<file path="config.mk">
export PLATFORM = ihp-sg13g2
export DESIGN_NAME = bp_pht_update_ctrl
export DESIGN_NICKNAME = d
export VERILOG_FILES = /design/src/rtl/bp_pht_update_ctrl.sv
export SDC_FILE = /design/constraint.sdc
export NUM_CORES = 1
export LEC_CHECK = 0
export BUFFER_PORTS_ARGS = -buffer_cell sg13g2_buf_4
export CAP_MARGIN = 20
export CORE_MARGIN = 18
export CORE_UTILIZATION = 40
export DETAILED_ROUTE_END_ITERATION = 6
export SYNTH_ARGS = -nofsm -noshare
export SYNTH_HDL_FRONTEND = slang
export SYNTH_SLANG_ARGS = --single-unit
</file>
<file path="constraint.sdc">
create_clock -name clk -period 2.6 [get_ports clk]
set_input_delay 0.13 -clock clk [delete_from_list [all_inputs] [get_ports clk]]
set_output_delay 0.13 -clock clk [all_outputs]
set_load 0.02 [all_outputs]
</file>
<file path="src/rtl/bp_pht_update_ctrl.sv">
// rtl/bp_pht_update_ctrl.sv - PHT init sweep, queued saturating RMW training and rollback; BP_PHT_BYPASS_EN selects W->R forwarding over a hazard stall
module bp_pht_update_ctrl #(
  parameter int INDEX_WIDTH = 13,
  parameter int CNT_WIDTH   = 2,
  parameter int CNT_INIT    = 0,
  parameter int QDEPTH_LOG2 = 2
) (
  input  logic                   clk,
  input  logic                   rst_n,
  input  logic                   upd_valid,
  output logic                   upd_ready,
  input  logic [INDEX_WIDTH-1:0] upd_index,
  input  logic                   upd_taken,
  input  logic                   rb_valid,
  input  logic [INDEX_WIDTH-1:0] rb_index,
  input  logic [CNT_WIDTH-1:0]   rb_cnt,
  output logic                   tbl_re,
  output logic [INDEX_WIDTH-1:0] tbl_raddr,
  input  logic [CNT_WIDTH-1:0]   tbl_rdata,
  output logic                   tbl_we,
  output logic [INDEX_WIDTH-1:0] tbl_waddr,
  output logic [CNT_WIDTH-1:0]   tbl_wdata,
  output logic                   init_done,
  output logic [QDEPTH_LOG2:0]   q_count
);

  localparam int QDEPTH = 1 << QDEPTH_LOG2;
  localparam logic [CNT_WIDTH-1:0]   CNT_MAX  = '1;
  localparam logic [CNT_WIDTH-1:0]   INIT_VAL = CNT_WIDTH'(CNT_INIT);
  localparam logic [QDEPTH_LOG2:0]   Q_FULL   = (QDEPTH_LOG2+1)'(QDEPTH);

  typedef enum logic {ST_INIT = 1'b0, ST_RUN = 1'b1} state_e;

  state_e                   state_q, state_d;
  logic [INDEX_WIDTH-1:0]   ptr_q, ptr_d;
  logic [INDEX_WIDTH-1:0]   q_idx_q [QDEPTH];
  logic [INDEX_WIDTH-1:0]   q_idx_d [QDEPTH];
  logic [QDEPTH-1:0]        q_tkn_q, q_tkn_d;
  logic [QDEPTH_LOG2-1:0]   wr_ptr_q, wr_ptr_d;
  logic [QDEPTH_LOG2-1:0]   rd_ptr_q, rd_ptr_d;
  logic [QDEPTH_LOG2:0]     cnt_q, cnt_d;
  logic                     w_valid_q, w_valid_d;
  logic [INDEX_WIDTH-1:0]   w_idx_q, w_idx_d;
  logic                     w_tkn_q, w_tkn_d;
`ifdef BP_PHT_BYPASS_EN
  logic                     w_byp_q, w_byp_d;
  logic [CNT_WIDTH-1:0]     w_byp_data_q, w_byp_data_d;
`endif

  logic                     run;
  logic                     q_empty;
  logic                     q_full;
  logic [INDEX_WIDTH-1:0]   head_idx;
  logic                     head_tkn;
  logic                     hazard;
  logic                     hold;
  logic                     pop;
  logic                     push;
  logic [CNT_WIDTH-1:0]     w_cur;
  logic [CNT_WIDTH-1:0]     w_new;

  // Queue head, hazard detection, pop/accept decisions and the W-stage counter update
  always_comb begin
    run      = rst_n && (state_q == ST_RUN);
    q_empty  = (cnt_q == '0);
    q_full   = (cnt_q == Q_FULL);
    head_idx = q_idx_q[rd_ptr_q];
    head_tkn = q_tkn_q[rd_ptr_q];
    hazard   = w_valid_q && (head_idx == w_idx_q);
`ifdef BP_PHT_BYPASS_EN
    hold     = 1'b0;
    w_cur    = w_byp_q ? w_byp_data_q : tbl_rdata;
`else
    hold     = hazard;
    w_cur    = tbl_rdata;
`endif
    pop      = run && !rb_valid && !q_empty && !hold;
    // A full queue still accepts when the head leaves in the same cycle.
    upd_ready = run && !rb_valid && (!q_full || pop);
    push     = upd_valid && upd_ready;
    if (w_tkn_q) begin
      w_new = (w_cur == CNT_MAX) ? w_cur : w_cur + CNT_WIDTH'(1);
    end else begin
      w_new = (w_cur == '0) ? w_cur : w_cur - CNT_WIDTH'(1);
    end
  end

  // Table port drive: init sweep, else rollback, else W write and R read
  always_comb begin
    tbl_re    = 1'b0;
    tbl_raddr = '0;
    tbl_we    = 1'b0;
    tbl_waddr = '0;
    tbl_wdata = '0;
    init_done = rst_n && (state_q == ST_RUN);
    q_count   = rst_n ? cnt_q : '0;
    if (rst_n) begin
      if (state_q == ST_INIT) begin
        tbl_we    = 1'b1;
        tbl_waddr = ptr_q;
        tbl_wdata = INIT_VAL;
      end else if (rb_valid) begin
        tbl_we    = 1'b1;
        tbl_waddr = rb_index;
        tbl_wdata = rb_cnt;
      end else begin
        if (w_valid_q) begin
          tbl_we    = 1'b1;
          tbl_waddr = w_idx_q;
          tbl_wdata = w_new;
        end
        if (pop) begin
          tbl_re    = 1'b1;
          tbl_raddr = head_idx;
        end
      end
    end
  end

  // Next-state: sweep pointer, FIFO pointers/occupancy and the W register
  always_comb begin
    state_d   = state_q;
    ptr_d     = ptr_q;
    q_idx_d   = q_idx_q;
    q_tkn_d   = q_tkn_q;
    wr_ptr_d  = wr_ptr_q;
    rd_ptr_d  = rd_ptr_q;
    cnt_d     = cnt_q;
    w_valid_d = pop;
    w_idx_d   = pop ? head_idx : w_idx_q;
    w_tkn_d   = pop ? head_tkn : w_tkn_q;
`ifdef BP_PHT_BYPASS_EN
    w_byp_d      = pop && hazard;
    w_byp_data_d = w_new;
`endif
    case (state_q)
      ST_INIT: begin
        ptr_d = ptr_q + INDEX_WIDTH'(1);
        if (ptr_q == '1) begin
          state_d = ST_RUN;
        end
      end
      default: begin
        if (rb_valid) begin
          wr_ptr_d = '0;
          rd_ptr_d = '0;
          cnt_d    = '0;
        end else begin
          if (push) begin
            q_idx_d[wr_ptr_q] = upd_index;
            q_tkn_d[wr_ptr_q] = upd_taken;
            wr_ptr_d          = wr_ptr_q + QDEPTH_LOG2'(1);
          end
          if (pop) begin
            rd_ptr_d = rd_ptr_q + QDEPTH_LOG2'(1);
          end
          if (push && !pop) begin
            cnt_d = cnt_q + (QDEPTH_LOG2+1)'(1);
          end else if (pop && !push) begin
            cnt_d = cnt_q - (QDEPTH_LOG2+1)'(1);
          end
        end
      end
    endcase
  end

  // Control state with synchronous active-low reset
  always_ff @(posedge clk) begin
    if (!rst_n) begin
      state_q   <= ST_INIT;
      ptr_q     <= '0;
      wr_ptr_q  <= '0;
      rd_ptr_q  <= '0;
      cnt_q     <= '0;
      w_valid_q <= 1'b0;
      w_idx_q   <= '0;
      w_tkn_q   <= 1'b0;
`ifdef BP_PHT_BYPASS_EN
      w_byp_q      <= 1'b0;
      w_byp_data_q <= '0;
`endif
    end else begin
      state_q   <= state_d;
      ptr_q     <= ptr_d;
      wr_ptr_q  <= wr_ptr_d;
      rd_ptr_q  <= rd_ptr_d;
      cnt_q     <= cnt_d;
      w_valid_q <= w_valid_d;
      w_idx_q   <= w_idx_d;
      w_tkn_q   <= w_tkn_d;
`ifdef BP_PHT_BYPASS_EN
      w_byp_q      <= w_byp_d;
      w_byp_data_q <= w_byp_data_d;
`endif
    end
  end

  // Queue payload storage; occupancy alone decides validity, so no reset needed
  always_ff @(posedge clk) begin
    q_idx_q <= q_idx_d;
    q_tkn_q <= q_tkn_d;
  end

endmodule

</file>
<file path="ihp-sg13g2_excerpts/config.mk">
# From ihp-sg13g2/config.mk (excerpt)
# The design's config.mk overrides what is set with ?=.
export DONT_USE_CELLS += \
sg13g2_lgcp_1 \
sg13g2_sighold \
sg13g2_slgcp_1 \
sg13g2_dfrbp_2
export CORE_MARGIN ?= 17.5
export PLACE_DENSITY ?= 0.65
export MIN_ROUTING_LAYER    ?= Metal2
export MAX_ROUTING_LAYER    ?= Metal5
</file>
<file path="ihp-sg13g2_excerpts/tech.lef">
# From ihp-sg13g2/lef/sg13g2_tech.lef (excerpt)
LAYER Metal1
  TYPE ROUTING ;
  DIRECTION HORIZONTAL ;
  PITCH 0.42 ;
  WIDTH 0.16 ;
END Metal1
LAYER Metal2
  TYPE ROUTING ;
  DIRECTION VERTICAL ;
  PITCH 0.48 ;
  WIDTH 0.20 ;
END Metal2
LAYER Metal3
  TYPE ROUTING ;
  DIRECTION HORIZONTAL ;
  PITCH 0.42 ;
  WIDTH 0.20 ;
END Metal3
LAYER Metal4
  TYPE ROUTING ;
  DIRECTION VERTICAL ;
  PITCH 0.48 ;
  WIDTH 0.20 ;
END Metal4
LAYER Metal5
  TYPE ROUTING ;
  DIRECTION HORIZONTAL ;
  PITCH 0.42 ;
  WIDTH 0.20 ;
END Metal5
# From ihp-sg13g2/lef/sg13g2_stdcell.lef (excerpt)
SITE CoreSite
  CLASS CORE ;
  SIZE 0.48 BY 3.78 ;
END CoreSite
</file>
<file path="ihp-sg13g2_excerpts/setRC.tcl">
# From ihp-sg13g2/setRC.tcl (excerpt)
# Resistance in kohm and capacitance in pF, per um of wire. Final timing uses extracted values instead.
set_layer_rc -layer Metal2 -resistance 2.53519E-03 -capacitance 1.69121E-04
set_layer_rc -layer Metal3 -resistance 1.54329E-03 -capacitance 1.82832E-04
set_layer_rc -layer Metal4 -resistance 6.31424E-04 -capacitance 1.66454E-04
set_layer_rc -layer Metal5 -resistance 6.84051E-04 -capacitance 8.57431E-05
set_wire_rc -signal -resistance 2.07259E-03 -capacitance 1.73072E-04
set_wire_rc -clock -resistance 2.48603E-03 -capacitance 1.44812E-04
</file>
<file path="ihp-sg13g2_excerpts/cells.lib">
/* Excerpt of the cell library that the flow read, with its values unchanged. Cells: for some kinds
   of gate, the type with the most total area after synthesis (run 1). Some cells of the worst setup
   path after synthesis (run 1) are included. Some of that path's arcs have their delay table, with
   only the index points near the path's slews and loads. Of an arc's conditions, only those that
   set its delay on the path are kept. The other tables are samples, cut to their first index
   points. Other cells, attributes and tables are omitted. */
/* ihp-sg13g2/lib/sg13g2_stdcell_typ_1p20V_25C.lib */
library (sg13g2_stdcell_typ_1p20V_25C) {
  delay_model : table_lookup;
  capacitive_load_unit (1,pf);
  leakage_power_unit : "1pW";
  time_unit : "1ns";
  voltage_unit : "1V";
  nom_temperature : 25;
  nom_voltage : 1.2;
  operating_conditions (sg13g2_stdcell_typ_1p20V_25C) {
    process : 1;
    temperature : 25;
    voltage : 1.2;
  }
  power_lut_template (POWER_7x7ds1) {
    variable_1 : input_transition_time;
    variable_2 : total_output_net_capacitance;
  }
  lu_table_template (TIMING_DELAY_7x7ds1) {
    variable_1 : input_net_transition;
    variable_2 : total_output_net_capacitance;
  }
  power_lut_template (passive_POWER_7x1ds1) {
    variable_1 : input_transition_time;
  }
  cell (sg13g2_a21oi_2) {
    area : 14.5152;
    pin (Y) {
      direction : "output";
      function : "!((A1*A2)+B1)";
      max_capacitance : 0.6;
      timing () {
        related_pin : "A1";
        timing_sense : negative_unate;
        timing_type : combinational;
        cell_fall (TIMING_DELAY_7x7ds1) {
          index_1 ("0.0966, 0.174, 0.3294");
          index_2 ("0.001, 0.0468");
          values ( \
            "0.0637239, 0.17566", \
            "0.0806653, 0.212489", \
            "0.103948, 0.270867" \
          );
        }
      }
    }
    pin (A1) {
      direction : "input";
      capacitance : 0.00581304;
      rise_capacitance : 0.00575811;
      fall_capacitance : 0.00586796;
    }
    pin (A2) {
      direction : "input";
      capacitance : 0.00608028;
      rise_capacitance : 0.00617136;
      fall_capacitance : 0.0059892;
    }
    pin (B1) {
      direction : "input";
      capacitance : 0.00564011;
      rise_capacitance : 0.00578165;
      fall_capacitance : 0.00549856;
    }
  }
  cell (sg13g2_a22oi_1) {
    area : 10.8486;
    cell_leakage_power : 138.865;
    pin (Y) {
      direction : "output";
      function : "!((A1*A2)+(B1*B2))";
      max_capacitance : 0.3;
    }
    pin (A1) {
      direction : "input";
      capacitance : 0.00310361;
      rise_capacitance : 0.00308057;
      fall_capacitance : 0.00312665;
    }
    pin (A2) {
      direction : "input";
      capacitance : 0.00309569;
      rise_capacitance : 0.00314706;
      fall_capacitance : 0.00304433;
    }
    pin (B1) {
      direction : "input";
      capacitance : 0.00303787;
      rise_capacitance : 0.00317505;
      fall_capacitance : 0.0029007;
    }
    pin (B2) {
      direction : "input";
      capacitance : 0.00301539;
      rise_capacitance : 0.00307879;
      fall_capacitance : 0.002952;
    }
  }
  cell (sg13g2_buf_16) {
    area : 45.36;
    pin (X) {
      direction : "output";
      function : "A";
      max_capacitance : 4.8;
      timing () {
        related_pin : "A";
        timing_sense : positive_unate;
        timing_type : combinational;
        cell_rise (TIMING_DELAY_7x7ds1) {
          index_1 ("0.0186, 0.0966");
          index_2 ("0.001, 0.3744");
          values ( \
            "0.0559696, 0.129942", \
            "0.09361, 0.168776" \
          );
        }
      }
    }
    pin (A) {
      direction : "input";
      capacitance : 0.0170499;
      rise_capacitance : 0.0173358;
      fall_capacitance : 0.016764;
    }
  }
  cell (sg13g2_dfrbpq_1) {
    area : 48.9888;
    cell_leakage_power : 510.516;
    pin (Q) {
      direction : "output";
      function : "IQ";
      max_capacitance : 0.3;
      timing () {
        related_pin : "CLK";
        timing_sense : non_unate;
        timing_type : rising_edge;
        cell_rise (TIMING_DELAY_7x7ds1) {
          index_1 ("0.0186, 0.0966");
          index_2 ("0.001, 0.0234, 0.039");
          values ( \
            "0.156312, 0.221556, 0.264872", \
            "0.193883, 0.259702, 0.303134" \
          );
        }
      }
    }
    pin (CLK) {
      direction : "input";
      capacitance : 0.00276968;
      rise_capacitance : 0.00296935;
      fall_capacitance : 0.00253673;
      internal_power () {
        rise_power (passive_POWER_7x1ds1) {
          index_1 ("0.0186, 0.0966");
          values ( \
            "0.0110468, 0.0106605" \
          );
        }
      }
    }
    pin (D) {
      direction : "input";
      capacitance : 0.00141962;
      rise_capacitance : 0.00140953;
      fall_capacitance : 0.00142972;
    }
    pin (RESET_B) {
      direction : "input";
      capacitance : 0.00508666;
      rise_capacitance : 0.00509659;
      fall_capacitance : 0.00507838;
    }
    ff (IQ,IQN) {
      clear : "RESET_B'";
      clocked_on : "CLK";
      next_state : "D";
    }
  }
  cell (sg13g2_mux2_1) {
    area : 18.144;
    cell_leakage_power : 246.339;
    pin (X) {
      direction : "output";
      function : "(!S*A0)+(S*A1)";
      max_capacitance : 0.3;
      timing () {
        related_pin : "S";
        timing_sense : negative_unate;
        timing_type : combinational;
        when : "(A0 * !A1)";
        cell_fall (TIMING_DELAY_7x7ds1) {
          index_1 ("0.0186, 0.0966");
          index_2 ("0.001, 0.0234, 0.039");
          values ( \
            "0.138607, 0.204684, 0.240811", \
            "0.171992, 0.237997, 0.274246" \
          );
        }
      }
      internal_power () {
        related_pin : "S";
        rise_power (POWER_7x7ds1) {
          index_1 ("0.0186, 0.0966");
          index_2 ("0.001, 0.0234");
          values ( \
            "0.00907677, 0.00945737", \
            "0.00898543, 0.00934673" \
          );
        }
      }
    }
    pin (A0) {
      direction : "input";
      capacitance : 0.00278055;
      rise_capacitance : 0.00282301;
      fall_capacitance : 0.00273808;
    }
    pin (A1) {
      direction : "input";
      capacitance : 0.00288461;
      rise_capacitance : 0.0029269;
      fall_capacitance : 0.00284232;
    }
    pin (S) {
      direction : "input";
      capacitance : 0.00505031;
      rise_capacitance : 0.00509659;
      fall_capacitance : 0.00500403;
    }
  }
  cell (sg13g2_nand2_1) {
    area : 7.2576;
    cell_leakage_power : 81.2456;
    pin (Y) {
      direction : "output";
      function : "!(A*B)";
      max_capacitance : 0.3;
    }
    pin (A) {
      direction : "input";
      capacitance : 0.00288593;
      rise_capacitance : 0.00292764;
      fall_capacitance : 0.00284422;
    }
    pin (B) {
      direction : "input";
      capacitance : 0.00297812;
      rise_capacitance : 0.00309603;
      fall_capacitance : 0.0028602;
    }
  }
  cell (sg13g2_nand3_1) {
    area : 9.072;
    pin (Y) {
      direction : "output";
      function : "!(A*B*C)";
      max_capacitance : 0.3;
      timing () {
        related_pin : "C";
        timing_sense : negative_unate;
        timing_type : combinational;
        cell_fall (TIMING_DELAY_7x7ds1) {
          index_1 ("0.0966, 0.174");
          index_2 ("0.001, 0.0234");
          values ( \
            "0.0828929, 0.223763", \
            "0.099889, 0.250183" \
          );
        }
      }
    }
    pin (A) {
      direction : "input";
      capacitance : 0.00287977;
      rise_capacitance : 0.00291574;
      fall_capacitance : 0.0028438;
    }
    pin (B) {
      direction : "input";
      capacitance : 0.00300949;
      rise_capacitance : 0.00311491;
      fall_capacitance : 0.00290407;
    }
    pin (C) {
      direction : "input";
      capacitance : 0.00297917;
      rise_capacitance : 0.00310025;
      fall_capacitance : 0.00285809;
    }
  }
  cell (sg13g2_nor2_1) {
    area : 7.2576;
    cell_leakage_power : 82.9235;
    pin (Y) {
      direction : "output";
      function : "!(A+B)";
      max_capacitance : 0.3;
    }
    pin (A) {
      direction : "input";
      capacitance : 0.00304068;
      rise_capacitance : 0.00301218;
      fall_capacitance : 0.00306918;
    }
    pin (B) {
      direction : "input";
      capacitance : 0.00291906;
      rise_capacitance : 0.00299277;
      fall_capacitance : 0.00284534;
    }
  }
  cell (sg13g2_nor4_2) {
    area : 21.7728;
    pin (Y) {
      direction : "output";
      function : "!(A+B+C+D)";
      max_capacitance : 0.6;
      timing () {
        related_pin : "D";
        timing_sense : negative_unate;
        timing_type : combinational;
        cell_rise (TIMING_DELAY_7x7ds1) {
          index_1 ("0.0186, 0.0966");
          index_2 ("0.001, 0.0468, 0.078");
          values ( \
            "0.0622659, 0.339914, 0.524625", \
            "0.0865372, 0.365531, 0.550956" \
          );
        }
      }
    }
    pin (A) {
      direction : "input";
      capacitance : 0.00575888;
      rise_capacitance : 0.00569235;
      fall_capacitance : 0.0058254;
    }
    pin (B) {
      direction : "input";
      capacitance : 0.00571716;
      rise_capacitance : 0.00569981;
      fall_capacitance : 0.0057345;
    }
    pin (C) {
      direction : "input";
      capacitance : 0.00567206;
      rise_capacitance : 0.00570015;
      fall_capacitance : 0.00564397;
    }
    pin (D) {
      direction : "input";
      capacitance : 0.00553397;
      rise_capacitance : 0.00571868;
      fall_capacitance : 0.00534926;
    }
  }
  cell (sg13g2_xor2_1) {
    area : 14.5152;
    pin (X) {
      direction : "output";
      function : "(A^B)";
      max_capacitance : 0.3;
      timing () {
        related_pin : "B";
        timing_sense : positive_unate;
        timing_type : combinational;
        when : "!A";
        cell_fall (TIMING_DELAY_7x7ds1) {
          index_1 ("0.0186, 0.0966");
          index_2 ("0.001, 0.0234, 0.039");
          values ( \
            "0.0809645, 0.141876, 0.177067", \
            "0.112178, 0.174534, 0.210026" \
          );
        }
      }
    }
    pin (A) {
      direction : "input";
      capacitance : 0.00574527;
      rise_capacitance : 0.00581365;
      fall_capacitance : 0.00567688;
    }
    pin (B) {
      direction : "input";
      capacitance : 0.00513561;
      rise_capacitance : 0.00521677;
      fall_capacitance : 0.00505445;
    }
  }
}
</file>
# Yosys cells after proc, flatten, opt, wreduce, memory -nomap -nowiden

Index checks and enable logic that the tools add are counted.

Bits in registers: 92
Input port bits: 35
Output and inout bits: 35
Logic and storage cells: 104

Add/subtract/negate cells: 7
$lt $le $gt $ge: 6
Equal/unequal tests: 4
Mux-type cells: 44
Bitwise gates (word level): 3
Reductions and logical operators: 27

Operators with widths:

| kind                                                     | number |
|---|---|
| 2-to-1 mux 13 bit                                        | 11 |
| bitwise mux 52 bit                                       | 1 |
| binary-select mux 13 bit (select 2 bit)                  | 1 |
| demux 13 bit (select 2 bit)                              | 1 |
| 2-to-1 mux 2 bit                                         | 11 |
| adder 13 x 1 -> 13 bit, second input constant            | 1 |
| equality test 13 bit                                     | 1 |
| equality test 13 bit, second input constant              | 1 |
| 2-to-1 mux 1 bit                                         | 12 |
| 2-to-1 mux 3 bit                                         | 4 |
| logical AND 1 bit                                        | 11 |
| adder 2 x 1 -> 2 bit, second input constant              | 3 |
| greater-or-equal comparator 3 bit, second input constant | 2 |
| zero test 1 bit                                          | 6 |
| < comparator 2 x 3 -> 1 bit, second input constant       | 2 |
| inverter 2 -> 3 bit                                      | 2 |
| AND reduction 2 bit                                      | 3 |
| bitwise mux 4 bit                                        | 1 |
| nonzero test 2 bit                                       | 2 |
| adder 3 x 1 -> 3 bit, second input constant              | 1 |
| equality test 3 bit, second input constant               | 1 |
| zero test 3 bit                                          | 1 |
| < comparator 3 x 1 -> 1 bit, second input constant       | 1 |
| AND reduction 3 bit                                      | 1 |
| other kinds (10)                                         | 10 |

# Depth between registers and ports, before layout

Gate-level depths: netlist (run 1).

Depth in word-level cells: 16
Gate-level depth with buffers: 13
Depth with buffers taken out: 9

# Worst setup path after synthesis (run 1)

Ideal clock, no wire load.

Kind: register to register
Start point: register rd_ptr_q[1]
End point: register q_idx_q[18] (netlist bit)
Setup time: 122 ps
Arrival: 1623 ps
Required time: 2478 ps
Setup slack: 855 ps
Cell stages (with the launch flop): 13
Path buffers: 4
Period minus slack after synthesis: 1745 ps
Path through: dfrbpq_1 -> buf_16 -> buf_16 -> mux2_1 -> xor2_1 -> a221oi_1 -> nand3_1 -> nor4_2 -> a21oi_2 -> nand3b_1 -> buf_8 -> buf_16 -> mux2_1

Word-level cells in the longest chain between the ends: 12

Ends and longest elaborated chain:

| item                                                 | line | RTL |
|---|---|---|
| start: declaration                                   | 40   | `logic [QDEPTH_LOG2-1:0] rd_ptr_q, rd_ptr_d;` |
| start signal: assignment                             | 186  | `rd_ptr_q <= rd_ptr_d;` |
| inverter 2 -> 3 bit (not written as such)            | 67   | `head_idx = q_idx_q[rd_ptr_q];` |
| binary-select mux 13 bit (select 2 bit)              | 67   |  |
| 2-to-1 mux 13 bit (not written as such) (2 in a row) | 67   |  |
| equality test 13 bit                                 | 69   | `hazard = w_valid_q && (head_idx == w_idx_q);` |
| logical AND 1 bit                                    | 69   |  |
| zero test 1 bit                                      | 77   | `pop = run && !rb_valid && !q_empty && !hold;` |
| logical AND 1 bit                                    | 77   |  |
| logical OR 1 bit                                     | 79   | `upd_ready = run && !rb_valid && (!q_full \|\| pop);` |
| logical AND 1 bit                                    | 79   |  |
| logical AND 1 bit                                    | 80   | `push = upd_valid && upd_ready;` |
| AND reduction 3 bit (no source line)                 | n/a  |  |
| end signal: assignment                               | 200  | `q_idx_q <= q_idx_d;` |
| end: declaration                                     | 36   | `logic [INDEX_WIDTH-1:0] q_idx_q [QDEPTH];` |

No other way between the ends. The select of a mux whose other input is x is not followed.
A chain may end at the register's enable or synchronous reset.

# Worst setup path after layout (run 1)

Start point: register rd_ptr_q[1]
End point: output port tbl_raddr[3]

Word-level cells in the longest chain between the ends: 12

Ends and longest elaborated chain:

| item                                                   | line | RTL |
|---|---|---|
| inverter 2 -> 3 bit (not written as such) *            | 67   |  |
| binary-select mux 13 bit (select 2 bit) *              | 67   |  |
| 2-to-1 mux 13 bit (not written as such) * (2 in a row) | 67   |  |
| equality test 13 bit                                   | 69   |  |
| logical AND 1 bit                                      | 69   |  |
| zero test 1 bit                                        | 77   |  |
| logical AND 1 bit                                      | 77   |  |
| 2-to-1 mux 13 bit *                                    | 112  | `if (pop) begin` |
| 2-to-1 mux 13 bit *                                    | 102  | `end else if (rb_valid) begin` |
| 2-to-1 mux 13 bit *                                    | 98   | `if (state_q == ST_INIT) begin` |
| 2-to-1 mux 13 bit *                                    | 97   | `if (rst_n) begin` |
| end: declaration                                       | 18   | `output logic [INDEX_WIDTH-1:0] tbl_raddr,` |

Every way passes the cells marked *; elsewhere a longest branch is shown, timed or not. The select of a mux whose other input is x is not followed.

# Cells and area after synthesis (run 1), for the excerpt's cell types

Cells by type:

| library cell                  | number | area (µm²) |
|---|---|---|
| dfrbpq_1                      | 92     | 4507.0 |
| mux2_1                        | 66     | 1197.5 |
| a22oi_1                       | 28     | 303.8 |
| nand2_1                       | 40     | 290.3 |
| nor2_1                        | 38     | 275.8 |
| buf_16                        | 5      | 226.8 |
| xor2_1                        | 9      | 130.6 |
| nand3_1                       | 7      | 63.5 |
| nor4_2                        | 1      | 21.8 |
| a21oi_2                       | 1      | 14.5 |
| types not in the excerpt (26) | 179    | 2039.4 |
| total                         | 466    | 9070.9 |

# Slew, load and delay along the worst setup path after synthesis (run 1)

Ideal clock, no wire load.

Kind: register to register
Clock arrival at the launching flip-flop: 0.0000 ns

Arc by arc:

| library cell | arc      | edges        | input transition (ns) | fanout | output load (pF) | arc delay (ns) | output arrival (ns) |
|---|---|---|---|---|---|---|---|
| dfrbpq_1     | CLK -> Q | rise -> rise | 0.0000                | 1      | 0.0173           | 0.1948         | 0.1948 |
| buf_16       | A -> X   | rise -> rise | 0.0798                | 5      | 0.0365           | 0.0926         | 0.2875 |
| buf_16       | A -> X   | rise -> rise | 0.0258                | 10     | 0.0409           | 0.0674         | 0.3548 |
| mux2_1       | S -> X   | rise -> fall | 0.0244                | 2      | 0.0079           | 0.1615         | 0.5163 |
| xor2_1       | B -> X   | fall -> fall | 0.0491                | 1      | 0.0029           | 0.0985         | 0.6148 |
| a221oi_1     | B1 -> Y  | fall -> rise | 0.0448                | 1      | 0.0031           | 0.1233         | 0.7381 |
| nand3_1      | C -> Y   | rise -> fall | 0.1090                | 1      | 0.0054           | 0.1133         | 0.8514 |
| nor4_2       | D -> Y   | fall -> rise | 0.0748                | 6      | 0.0217           | 0.2056         | 1.0570 |
| a21oi_2      | A1 -> Y  | rise -> fall | 0.2425                | 6      | 0.0216           | 0.1573         | 1.2143 |
| nand3b_1     | C -> Y   | fall -> rise | 0.1165                | 1      | 0.0087           | 0.0950         | 1.3093 |
| buf_8        | A -> X   | rise -> rise | 0.0731                | 5      | 0.0377           | 0.0968         | 1.4061 |
| buf_16       | A -> X   | rise -> rise | 0.0344                | 10     | 0.0510           | 0.0735         | 1.4796 |
| mux2_1       | S -> X   | rise -> fall | 0.0273                | 1      | 0.0014           | 0.1436         | 1.6232 |

Arrival: 1.6232 ns
Required time: 2.4782 ns
Setup slack: 0.8550 ns

==> reports/results.ini, run 1 <==
[cts]
tritoncts=done
numCtsBuffers=17
clock_latency_ns=0.30
clk_path_buf_depth=2
h-tree-depth=4
clk_pin_slew_ns=0.03
post-cts-setup-buffers=0
cts.sinks=92
cts-root-buf=buf_8

[sta]
setup_viol=0
drv_slew=0
fin_crit_sh_pct=92.3
rsz0062_at_grt=no
maxSlewHeadroom_pct=77.3
fin_setup_tns_ns=0
worstMarginPinSlew_ns=0.569
drv_fanout=1
period_minus_slack_ns=2.40
hold_ws_ns=0.0267
setup_slack_ns=0.200
fmax_mhz=417
clock_skew_ns=0.0139
finalHoldViolCount=0

[logic_synthesis]
synthFlopType=dfrbpq_1
synth_compound_area_share_pct=7.07
yosysSeqAreaShare_pct=49.7
muxShareOfSynthArea_pct=17.8
synth_area_leaders=dfrbpq_1, mux2_1, mux4_1
ys_types=36
synth-seq-cells=92
netlist.area_leader.share_pct=49.7
yosysMostFrequentCell=dfrbpq_1
synth.avg_cell_area_sq_um=19.5
synth_xor_area_share_pct=4.32
synthTopCellsByCount=dfrbpq_1, mux2_1, inv_1
synth_comb_area_leader=multiplexers
ys.warnings.count=1
syn-instance-count=466
synth-simple-area-share_pct=12.0
netlist_area_sq_mm=0.00907
synth_top_area_cell=dfrbpq_1

[worst_setup_path]
critPathMaxFanout=8
worstRegToRegCells=11
worst_path_most_repeated_cell=buf_1
critPathMaxStageDelay_ns=0.23
critPathCaptureType=output port
r2r_slack_ns=0.38
regToRegEndpoint=q_idx_q[15]
crit_chain=buf_2 > buf_1 > mux4_1 > nand2b_1 > and4_1 > nand3_1 > nor4_2 > or2_2 > inv_2 > buf_1 > nand2_1 > inv_1 > buf_4
start_kind=flop
required_ns=2.47
crit-reg2reg-launch=rd_ptr_q[1]
slowest_stage=dfrbpq_1
path_buf_inv=6
critPathKind=flop to output port
arrival_ns=2.27
critical_path.top_delay_family=simple AND/OR/NAND/NOR gates

[final_layout]
n_antenna_cell=0
drive_above_1_share_pct=15.3
nNetsFinal=680
syn2layout_area_growth_pct=23.9
fin_cells=647

[drt]
dr.pass1.iters=4
drt-metal2-wl_um=8190
via_per_inst=5.81
wl_metal3_um=8300
wirelength_um=17200
final_antenna_net_count=0
initialDrtViolationCount=273
wl_per_cell_um=26.6
top_layer_used=Metal5
wl_metal4_um=705
vias=3760
drc=0

[hold_path]
hold_path_class=input port to flop
worst_hold_startpoint=rst_n
min_to=cnt_q[1]
hold_depth=3

[outcome]
outcome=finished, violations left
violations=max-fanout violations

[floorplan]
core_area_sq_mm=0.0221
start_util_pct=41.0
tap_cells=0
fp.dieArea_sq_mm=0.0348
rows=39
fp.dieW_um=187
io_pins=70
die_h_um=187

[placed_design]
routabilityCongestion=0.505
hpwlAfterDp_um=13900
post-place-cells=625
numPortBuffers=69
dpl_worst_slack_ns=0.279

[run]
cap_violations=0

[global_routing]
grt_pass1_vias=3955
grt_max_degree=17
grt_usage_pct=6.82
grt_pass1_wl_um=27000
overflow=0
antenna_found_initial=0

[power_and_ir_drop]
ir_drop_uv=8350
p_leak_uw=0.756
power_density_mw_per_mm2=302

[report_power, final]
part | switching, uW | internal [uW] | total (uW)
clock network | 430 | 925 | 1360
registers | 5.79 | 1930 | 1940
logic | 54.6 | 48.7 | 103
total | 491 | 2900 | 3400
[repair_timing]
item                                   in CTS  in global routing
resized for setup                           0                  2
endpoints found under the hold margin       0                  1
setup endpoints to repair                   0                  8
hold buffers                                0                  1
[worst reg2reg max path: cells and delay by family (launching register included)]
kind,cells,stage delay (ns)
multiplexers,2,0.37
flip-flops,1,0.23
AO/OA/AOI/OAI,1,0.18
AND/OR/NAND/NOR,5,0.82
buffers and inverters,3,0.52
[stage by stage]
stage,instance area [sq um],util [%],total power [uW]
after global routing,11200,50.8,3480
after global placement,10500,47.2,2050
final,11200,50.8,3400
after CTS,11200,50.7,3420
after detailed placement,10500,47.2,2050
after floorplan,9730,-,2000
[registers in the layout (all words and copies together) (netlist names)]
register,cells
wr_ptr_q,2
ptr_q,13
state_q,1
q_idx_q,52
cnt_q,3
w_valid_q,1
w_idx_q,13
q_tkn_q,4
w_tkn_q,1
rd_ptr_q,2
[final cells by class]
type	instances	area, sq um
multi-input cells	294	3740
tie cells	92	668
flip-flops and latches	92	4510
fillers	1220	10900
repair buffers	99	1280
clock buffers	17	749
clock inverters	4	21.8
inverters	49	270
[cell families (layout without fill, tap and decap cells)]
logic type / Yosys count / in the layout
flip-flops: 92 / 92
AND/OR/NAND/NOR: 127 / 127
multiplexers: 77 / 77
other: 1 / 92
buffers and inverters: 79 / 169
XOR/XNOR: 27 / 27
AO/OA/AOI/OAI: 63 / 63
[routing by layer]
metal / vias to the layer above / global-route usage, %
Metal1: 1947 / -
Metal2: 1703 / 15.7
Metal3: 108 / 11.7
Metal4: 2 / 0.373
Metal5: - / 0
[cell usage in the layout, fill, tap and decap left out, types with 2 or more instances in the layout]
cell type	Yosys	routed
tiehi	1	92
buf_4	3	69
o21ai_1	10	10
buf_1	13	23
buf_2	2	3
inv_2	2	2
nor2_1	38	38
nand2b_1	3	3
nor2b_1	3	3
xnor2_1	18	18
nand3_1	7	7
and3_1	2	2
a22oi_1	28	28
mux2_1	66	66
a221oi_1	2	2
nor3_1	4	4
nand4_1	6	6
mux4_1	11	11
buf_8	7	4
xor2_1	9	9
inv_1	47	51
or4_1	2	2
buf_16	5	16
nand3b_1	2	2
and2_1	8	8
dfrbpq_1	92	91
nand2_1	40	40
or3_1	2	2
and4_1	2	2
a21oi_1	21	21
nor4_1	5	5
[worst max path at each step]
stage,from,end,slack [ns],cells after the start
after floorplan,rd_ptr_q[1],q_idx_q[18],0.86,12
after global placement,rd_ptr_q[0],q_idx_q[29],0.36,10
after detailed placement,rd_ptr_q[0],q_idx_q[29],0.28,10
after CTS,rd_ptr_q[0],tbl_raddr[3],0.05,12
after global routing,rd_ptr_q[1],tbl_raddr[8],0.04,13
final,rd_ptr_q[1],tbl_raddr[3],0.20,13
Note: power is estimated with default switching activity, not from simulation.
==> run 2: changes to the inputs <==
--- a/config.mk
+++ b/config.mk
@@ -15 +15,2 @@
 export SYNTH_SLANG_ARGS = --single-unit
+export TNS_END_PERCENT = 20
==> constraint.sdc (replaced) <==
create_clock -name clk -period 2.6 [get_ports clk]
set_input_delay 0.52 -clock clk [delete_from_list [all_inputs] [get_ports clk]]
set_output_delay 0.52 -clock clk [all_outputs]
set_load 0.02 [all_outputs]
==> run 2 against run 1 <==
  * Global-route usage fell by 0.12 points
  * The run still ends with max-fanout violations unresolved
  * Setup slack improved by 0.00064 ns
  * Via count increased by 0.16%
  * Critical endpoint is now tbl_raddr[5]
  * Clock power barely moved
  * Total power is 0.20% lower
  * Count of clock-buffer cells in the layout did not move
  * Sequential share of layout area fell by 0.21 points
  * Largest power group unchanged
  * Utilization rose by 0.29 points
  * First-iteration DRC count is 32% lower
==> reports/results.ini, run 2 (same netlist as run 1, synthesis figures left out) <==
[cts]
numCtsBuffers=17
cts.sinks=92
clock_latency_ns=0.30
clk_path_buf_depth=2
cts-root-buf=buf_8
postCtsHoldBufs=0
clk_pin_slew_ns=0.03
h-tree-depth=4
tritoncts=done

[final_layout]
nNetsFinal=688
fin_util_pct=51.0
syn2layout_area_growth_pct=24.6
largest_reg_flops=52
nFillCells=1237
design_area_sq_mm=0.0113
final_cell_mix=tiehi, dfrbpq_1, buf_4
n_antenna_cell=0
drive_above_1_share_pct=16.3
top_register=q_idx_q
layout_commonest_cell=tiehi
top_regs=q_idx_q: 52 flops, ptr_q: 13 flops, w_idx_q: 13 flops

[drt]
wirelength_um=16800
dr.pass1.iters=4
vias=3766
wl_metal4_um=582
initialDrtViolationCount=187
drt-metal2-wl_um=8190
wl_per_cell_um=25.7
drc=0
wl_metal3_um=8060
top_layer_used=Metal4
final_antenna_net_count=0
via_per_inst=5.75

[sta]
drv_fanout=1
period_minus_slack_ns=2.40
worstMarginPinSlew_ns=0.454
finalHoldViolCount=0
rsz0062_at_grt=no
maxSlewHeadroom_pct=81.9
setup_slack_ns=0.200
setup_viol=0
fmax_mhz=417
drv_slew=0
fin_crit_sh_pct=92.3
fin_setup_tns_ns=0
clock_skew_ns=0.00564

[placed_design]
routabilityCongestion=0.468
dpl_cell_area_sq_mm=0.0105
hpwlAfterDp_um=13600
numPortBuffers=69
dpl_worst_slack_ns=0.247

[floorplan]
fp.dieW_um=187
io_pins=70
die_h_um=187
tap_cells=0
start_util_pct=41.0
core_area_sq_mm=0.0221
fp.dieArea_sq_mm=0.0348
rows=39

[worst_setup_path]
critPathMaxFanout=8
start_kind=flop
crit_chain=buf_8 > mux4_1 > xnor2_1 > nand4_1 > nor4_2 > or2_1 > inv_2 > buf_2 > nand2_1 > inv_1 > buf_4
critPathKind=flop to output port
slowest_stage=mux4_1
critPathCaptureType=output port
arrival_ns=1.88
critPathMaxStageDelay_ns=0.27
required_ns=2.08

[outcome]
violations=max-fanout violations
outcome=finished, violations left

[global_routing]
antenna_found_initial=0
grt_max_degree=17
grt_pass1_vias=3926
grt_pass1_wl_um=26400
grt_usage_pct=6.70
overflow=0

[power_and_ir_drop]
ir_drop_uv=3870
power_density_mw_per_mm2=300
p_total_uw=3390
p_leak_uw=0.749

[run]
cap_violations=0

[hold_path]
hold_path_class=flop to flop

-- run 2: metrics by stage --
stage,instances,hold WS (ns)
after floorplan,557,0.288
after global placement,629,0.302
after detailed placement,629,0.303
after CTS,650,0.311
after global routing,655,0.326
final,655,0.314
-- run 2: report_power, final --
| part | internal (uW) | switching (uW) | total [uW] |
|---|---|---|---|
| logic | 48.1 | 53.1 | 101 |
| clock network | 924 | 425 | 1350 |
| registers | 1930 | 5.98 | 1940 |
-- run 2: metal layers --
layer   global-route usage [%]  vias up
Metal1                       -     1963
Metal2                    15.7     1711
Metal3                    11.5       92
Metal4                       0        0
Metal5                       0        -
-- run 2: final cells by class --
class	instances	area, sq um	area share [%]
Clock buffer	17	749	6.63
Clock inverter	4	21.8	0.193
Inverter	49	270	2.39
Multi-Input combinational cell	294	3740	33.1
Sequential cell	92	4510	39.9
Tie cell	92	668	5.91
Timing Repair Buffer	107	1340	11.9
-- run 2: critical path, delay by kind of cell (launching register included) --
kind,cells,cell delay [ns]
XOR/XNOR,1,0.12
buffers and inverters,5,0.40
AND/OR/NAND/NOR,4,0.57
flip-flops,1,0.22
multiplexers,1,0.27
-- run 2: timing repair --
action | 4_1_cts | 5_1_grt
setup endpoints to repair | 9 | 9
setup buffers | 0 | 5
endpoints found under the hold margin | 0 | 0
pin swaps | 0 | 2
gates resized for setup | 2 | 5
-- run 2: worst paths after layout --
path,startpoint,end,slack [ns],depth (start not counted)
min,ptr_q[0],ptr_q[0],0.31,2
max,rd_ptr_q[0],tbl_raddr[5],0.20,11
max reg2reg,rd_ptr_q[1],q_idx_q[14],0.40,12
min reg2reg,ptr_q[0],ptr_q[0],0.31,2
==> run 3: changes to the inputs <==
Settings changed: HOLD_SLACK_MARGIN set to 0.08.
Clock period 2.6 ns to 2.4 ns, I/O delays scaled along.
==> run 3 against run 2 <==
  * The run still ends with max-fanout violations unresolved
  * Worst hold slack improved by 0.0028 ns
  * Critical path depth unchanged
  * Count of clock-buffer cells in the layout unchanged
  * Sequential power increased by 8%
  * Final cell count increased by 2.0%
  * Total power increased by 8.6%
  * Global-route usage increased by 0.23 points
  * Critical endpoint is now tbl_raddr[12]
  * Largest power group unchanged
==> reports/results.ini, run 3 (same netlist as run 1, synthesis figures left out) <==
[global_routing]
grt_usage_pct=6.93
antenna_found_initial=0
grt_pass1_wl_um=27100
overflow=0
grt_pass1_vias=3995
grt_max_degree=17

[sta]
rsz0062_at_grt=yes
period_minus_slack_ns=2.31
drv_slew=0
drv_fanout=1
fin_crit_sh_pct=96.4
hold_ws_ns=0.316
fmax_mhz=432
worstMarginPinSlew_ns=0.338
setup_viol=0
finalHoldViolCount=0
maxSlewHeadroom_pct=86.5
clock_skew_ns=0.0131

[final_layout]
drive_above_1_share_pct=17.8
largest_reg_flops=52
top_regs=q_idx_q: 52 flops, ptr_q: 13 flops, w_idx_q: 13 flops
syn2layout_area_growth_pct=27.2
n_antenna_cell=0
top_register=q_idx_q
nNetsFinal=701
layout_commonest_cell=tiehi
design_area_sq_mm=0.0115
fin_util_pct=52.1
nFillCells=1224
final_cell_mix=tiehi, dfrbpq_1, buf_4
fin_cells=668

[drt]
via_per_inst=5.60
drc=0
initialDrtViolationCount=188
vias=3742
wirelength_um=17400
final_antenna_net_count=0
dr.pass1.iters=4
wl_per_cell_um=26.0

[floorplan]
fp.dieArea_sq_mm=0.0348
die_h_um=187
rows=39
io_pins=70
fp.dieW_um=187
tap_cells=0
core_area_sq_mm=0.0221
start_util_pct=41.0

[worst_setup_path]
critPathMaxStageDelay_ns=0.27
critPathKind=flop to output port
critical_path.top_delay_family=simple AND/OR/NAND/NOR gates
required_ns=1.92
arrival_ns=1.83
r2r_slack_ns=0.30
path_buf_inv=5
slowest_stage=mux4_1
crit_chain=buf_8 > buf_2 > mux4_1 > xnor2_1 > nand4_1 > nor4_2 > or2_2 > buf_2 > or3_1 > inv_2 > buf_4
critPathMaxFanout=8
start_kind=flop
worst_path_most_repeated_cell=buf_2
critPathCaptureType=output port

[power_and_ir_drop]
switching_share_pct=14.5
p_total_uw=3680
ir_drop_uv=5350
power_frac_comb_pct=3.0
p_leak_uw=0.742
power_density_mw_per_mm2=319
clkPwrFrac_pct=40.0
p_switching_uw=535
p_seq_share_pct=57.0
internal-power_uw=3150

[placed_design]
post-place-cells=628
numPortBuffers=69
routabilityCongestion=0.466
dpl_cell_area_sq_mm=0.0105
hpwlAfterDp_um=13700

[hold_path]
hold_path_class=flop to flop

[cts]
clk_path_buf_depth=2
clk_pin_slew_ns=0.03
clock_latency_ns=0.30
tritoncts=done
h-tree-depth=4
postCtsHoldBufs=0
cts.sinks=92
cts-root-buf=buf_8
numCtsBuffers=17

[outcome]
violations=max-fanout violations
outcome=finished, violations left

[run]
cap_violations=0

==> run 3: cell count changes in the layout (fill, tap and decap cells not counted), moves of 2 or more <==
| cell | before | now |
|---|---|---|
| buf_1 | 25 | 36 |
| nand2_1 | 40 | 33 |
| nand2_2 | 1 | 8 |
| buf_8 | 4 | 9 |
| buf_2 | 10 | 7 |
| inv_1 | 51 | 48 |
| inv_2 | 2 | 4 |
==> run 3: cell type report <==
type | instances | area, sq um | area share [%]
repair buffers | 120 | 1550 | 13.4
tie cells | 92 | 668 | 5.79
clock buffers | 17 | 749 | 6.49
inverters | 49 | 279 | 2.42
clock inverters | 4 | 21.8 | 0.189
multi-input cells | 294 | 3770 | 32.6
flip-flops and latches | 92 | 4510 | 39.1
==> run 3: metal layers <==
| layer | wire (um) | vias up | share of wire (%) | GRT usage (%) |
|---|---|---|---|---|
| Metal5 | 0 | - | 0 | 0 |
| Metal4 | 195 | 0 | 1.1 | 0 |
| Metal3 | 8070 | 41 | 46 | 11.5 |
| Metal2 | 9120 | 1714 | 52 | 16.7 |
| Metal1 | - | 1987 | - | - |
==> run 3: final timing paths <==
kind	to	depth (start not counted)	from
worst max register to register	q_idx_q[38]	11	rd_ptr_q[0]
worst max-delay path	tbl_raddr[12]	11	rd_ptr_q[0]
worst min register to register	ptr_q[0]	2	ptr_q[0]
worst min-delay path	ptr_q[0]	2	ptr_q[0]
==> run 3: timing repair <==
| item | CTS | global route |
|---|---|---|
| endpoints found under the setup margin | 10 | 13 |
| setup buffers | 4 | 15 |
| pin swaps | 0 | 5 |
| resized for setup | 5 | 25 |
==> run 3: power by group through the flow <==
stage | clock, uW | sequential, uW | combinational [uW]
5_1_grt | 1560 | 2100 | 125
6_report | 1470 | 2100 | 112
2_1_floorplan | 0 | 2110 | 55.0
4_1_cts | 1500 | 2100 | 110
3_5_place_dp | 0 | 2120 | 108
3_3_place_gp | 0 | 2120 | 106
==> run 3: through the flow <==
step	setup TNS, ns	worst slack (ns)
6_report	0	0.0866
2_1_floorplan	0	0.347
5_1_grt	-0.174	-0.0249
4_1_cts	0	0.0126
3_3_place_gp	0	0.229
3_5_place_dp	0	0.148
==> run 3: worst reg2reg max path, stage by stage, from the launching register on <==
cell and delay, ns:
dfrbpq_2 0.20, buf_8 0.10, buf_2 0.09, mux4_1 0.27
xnor2_1 0.10, nand4_1 0.13, nor4_2 0.18, buf_1 0.19
a21oi_2 0.15, nand3b_1 0.10, buf_1 0.25, mux2_1 0.22
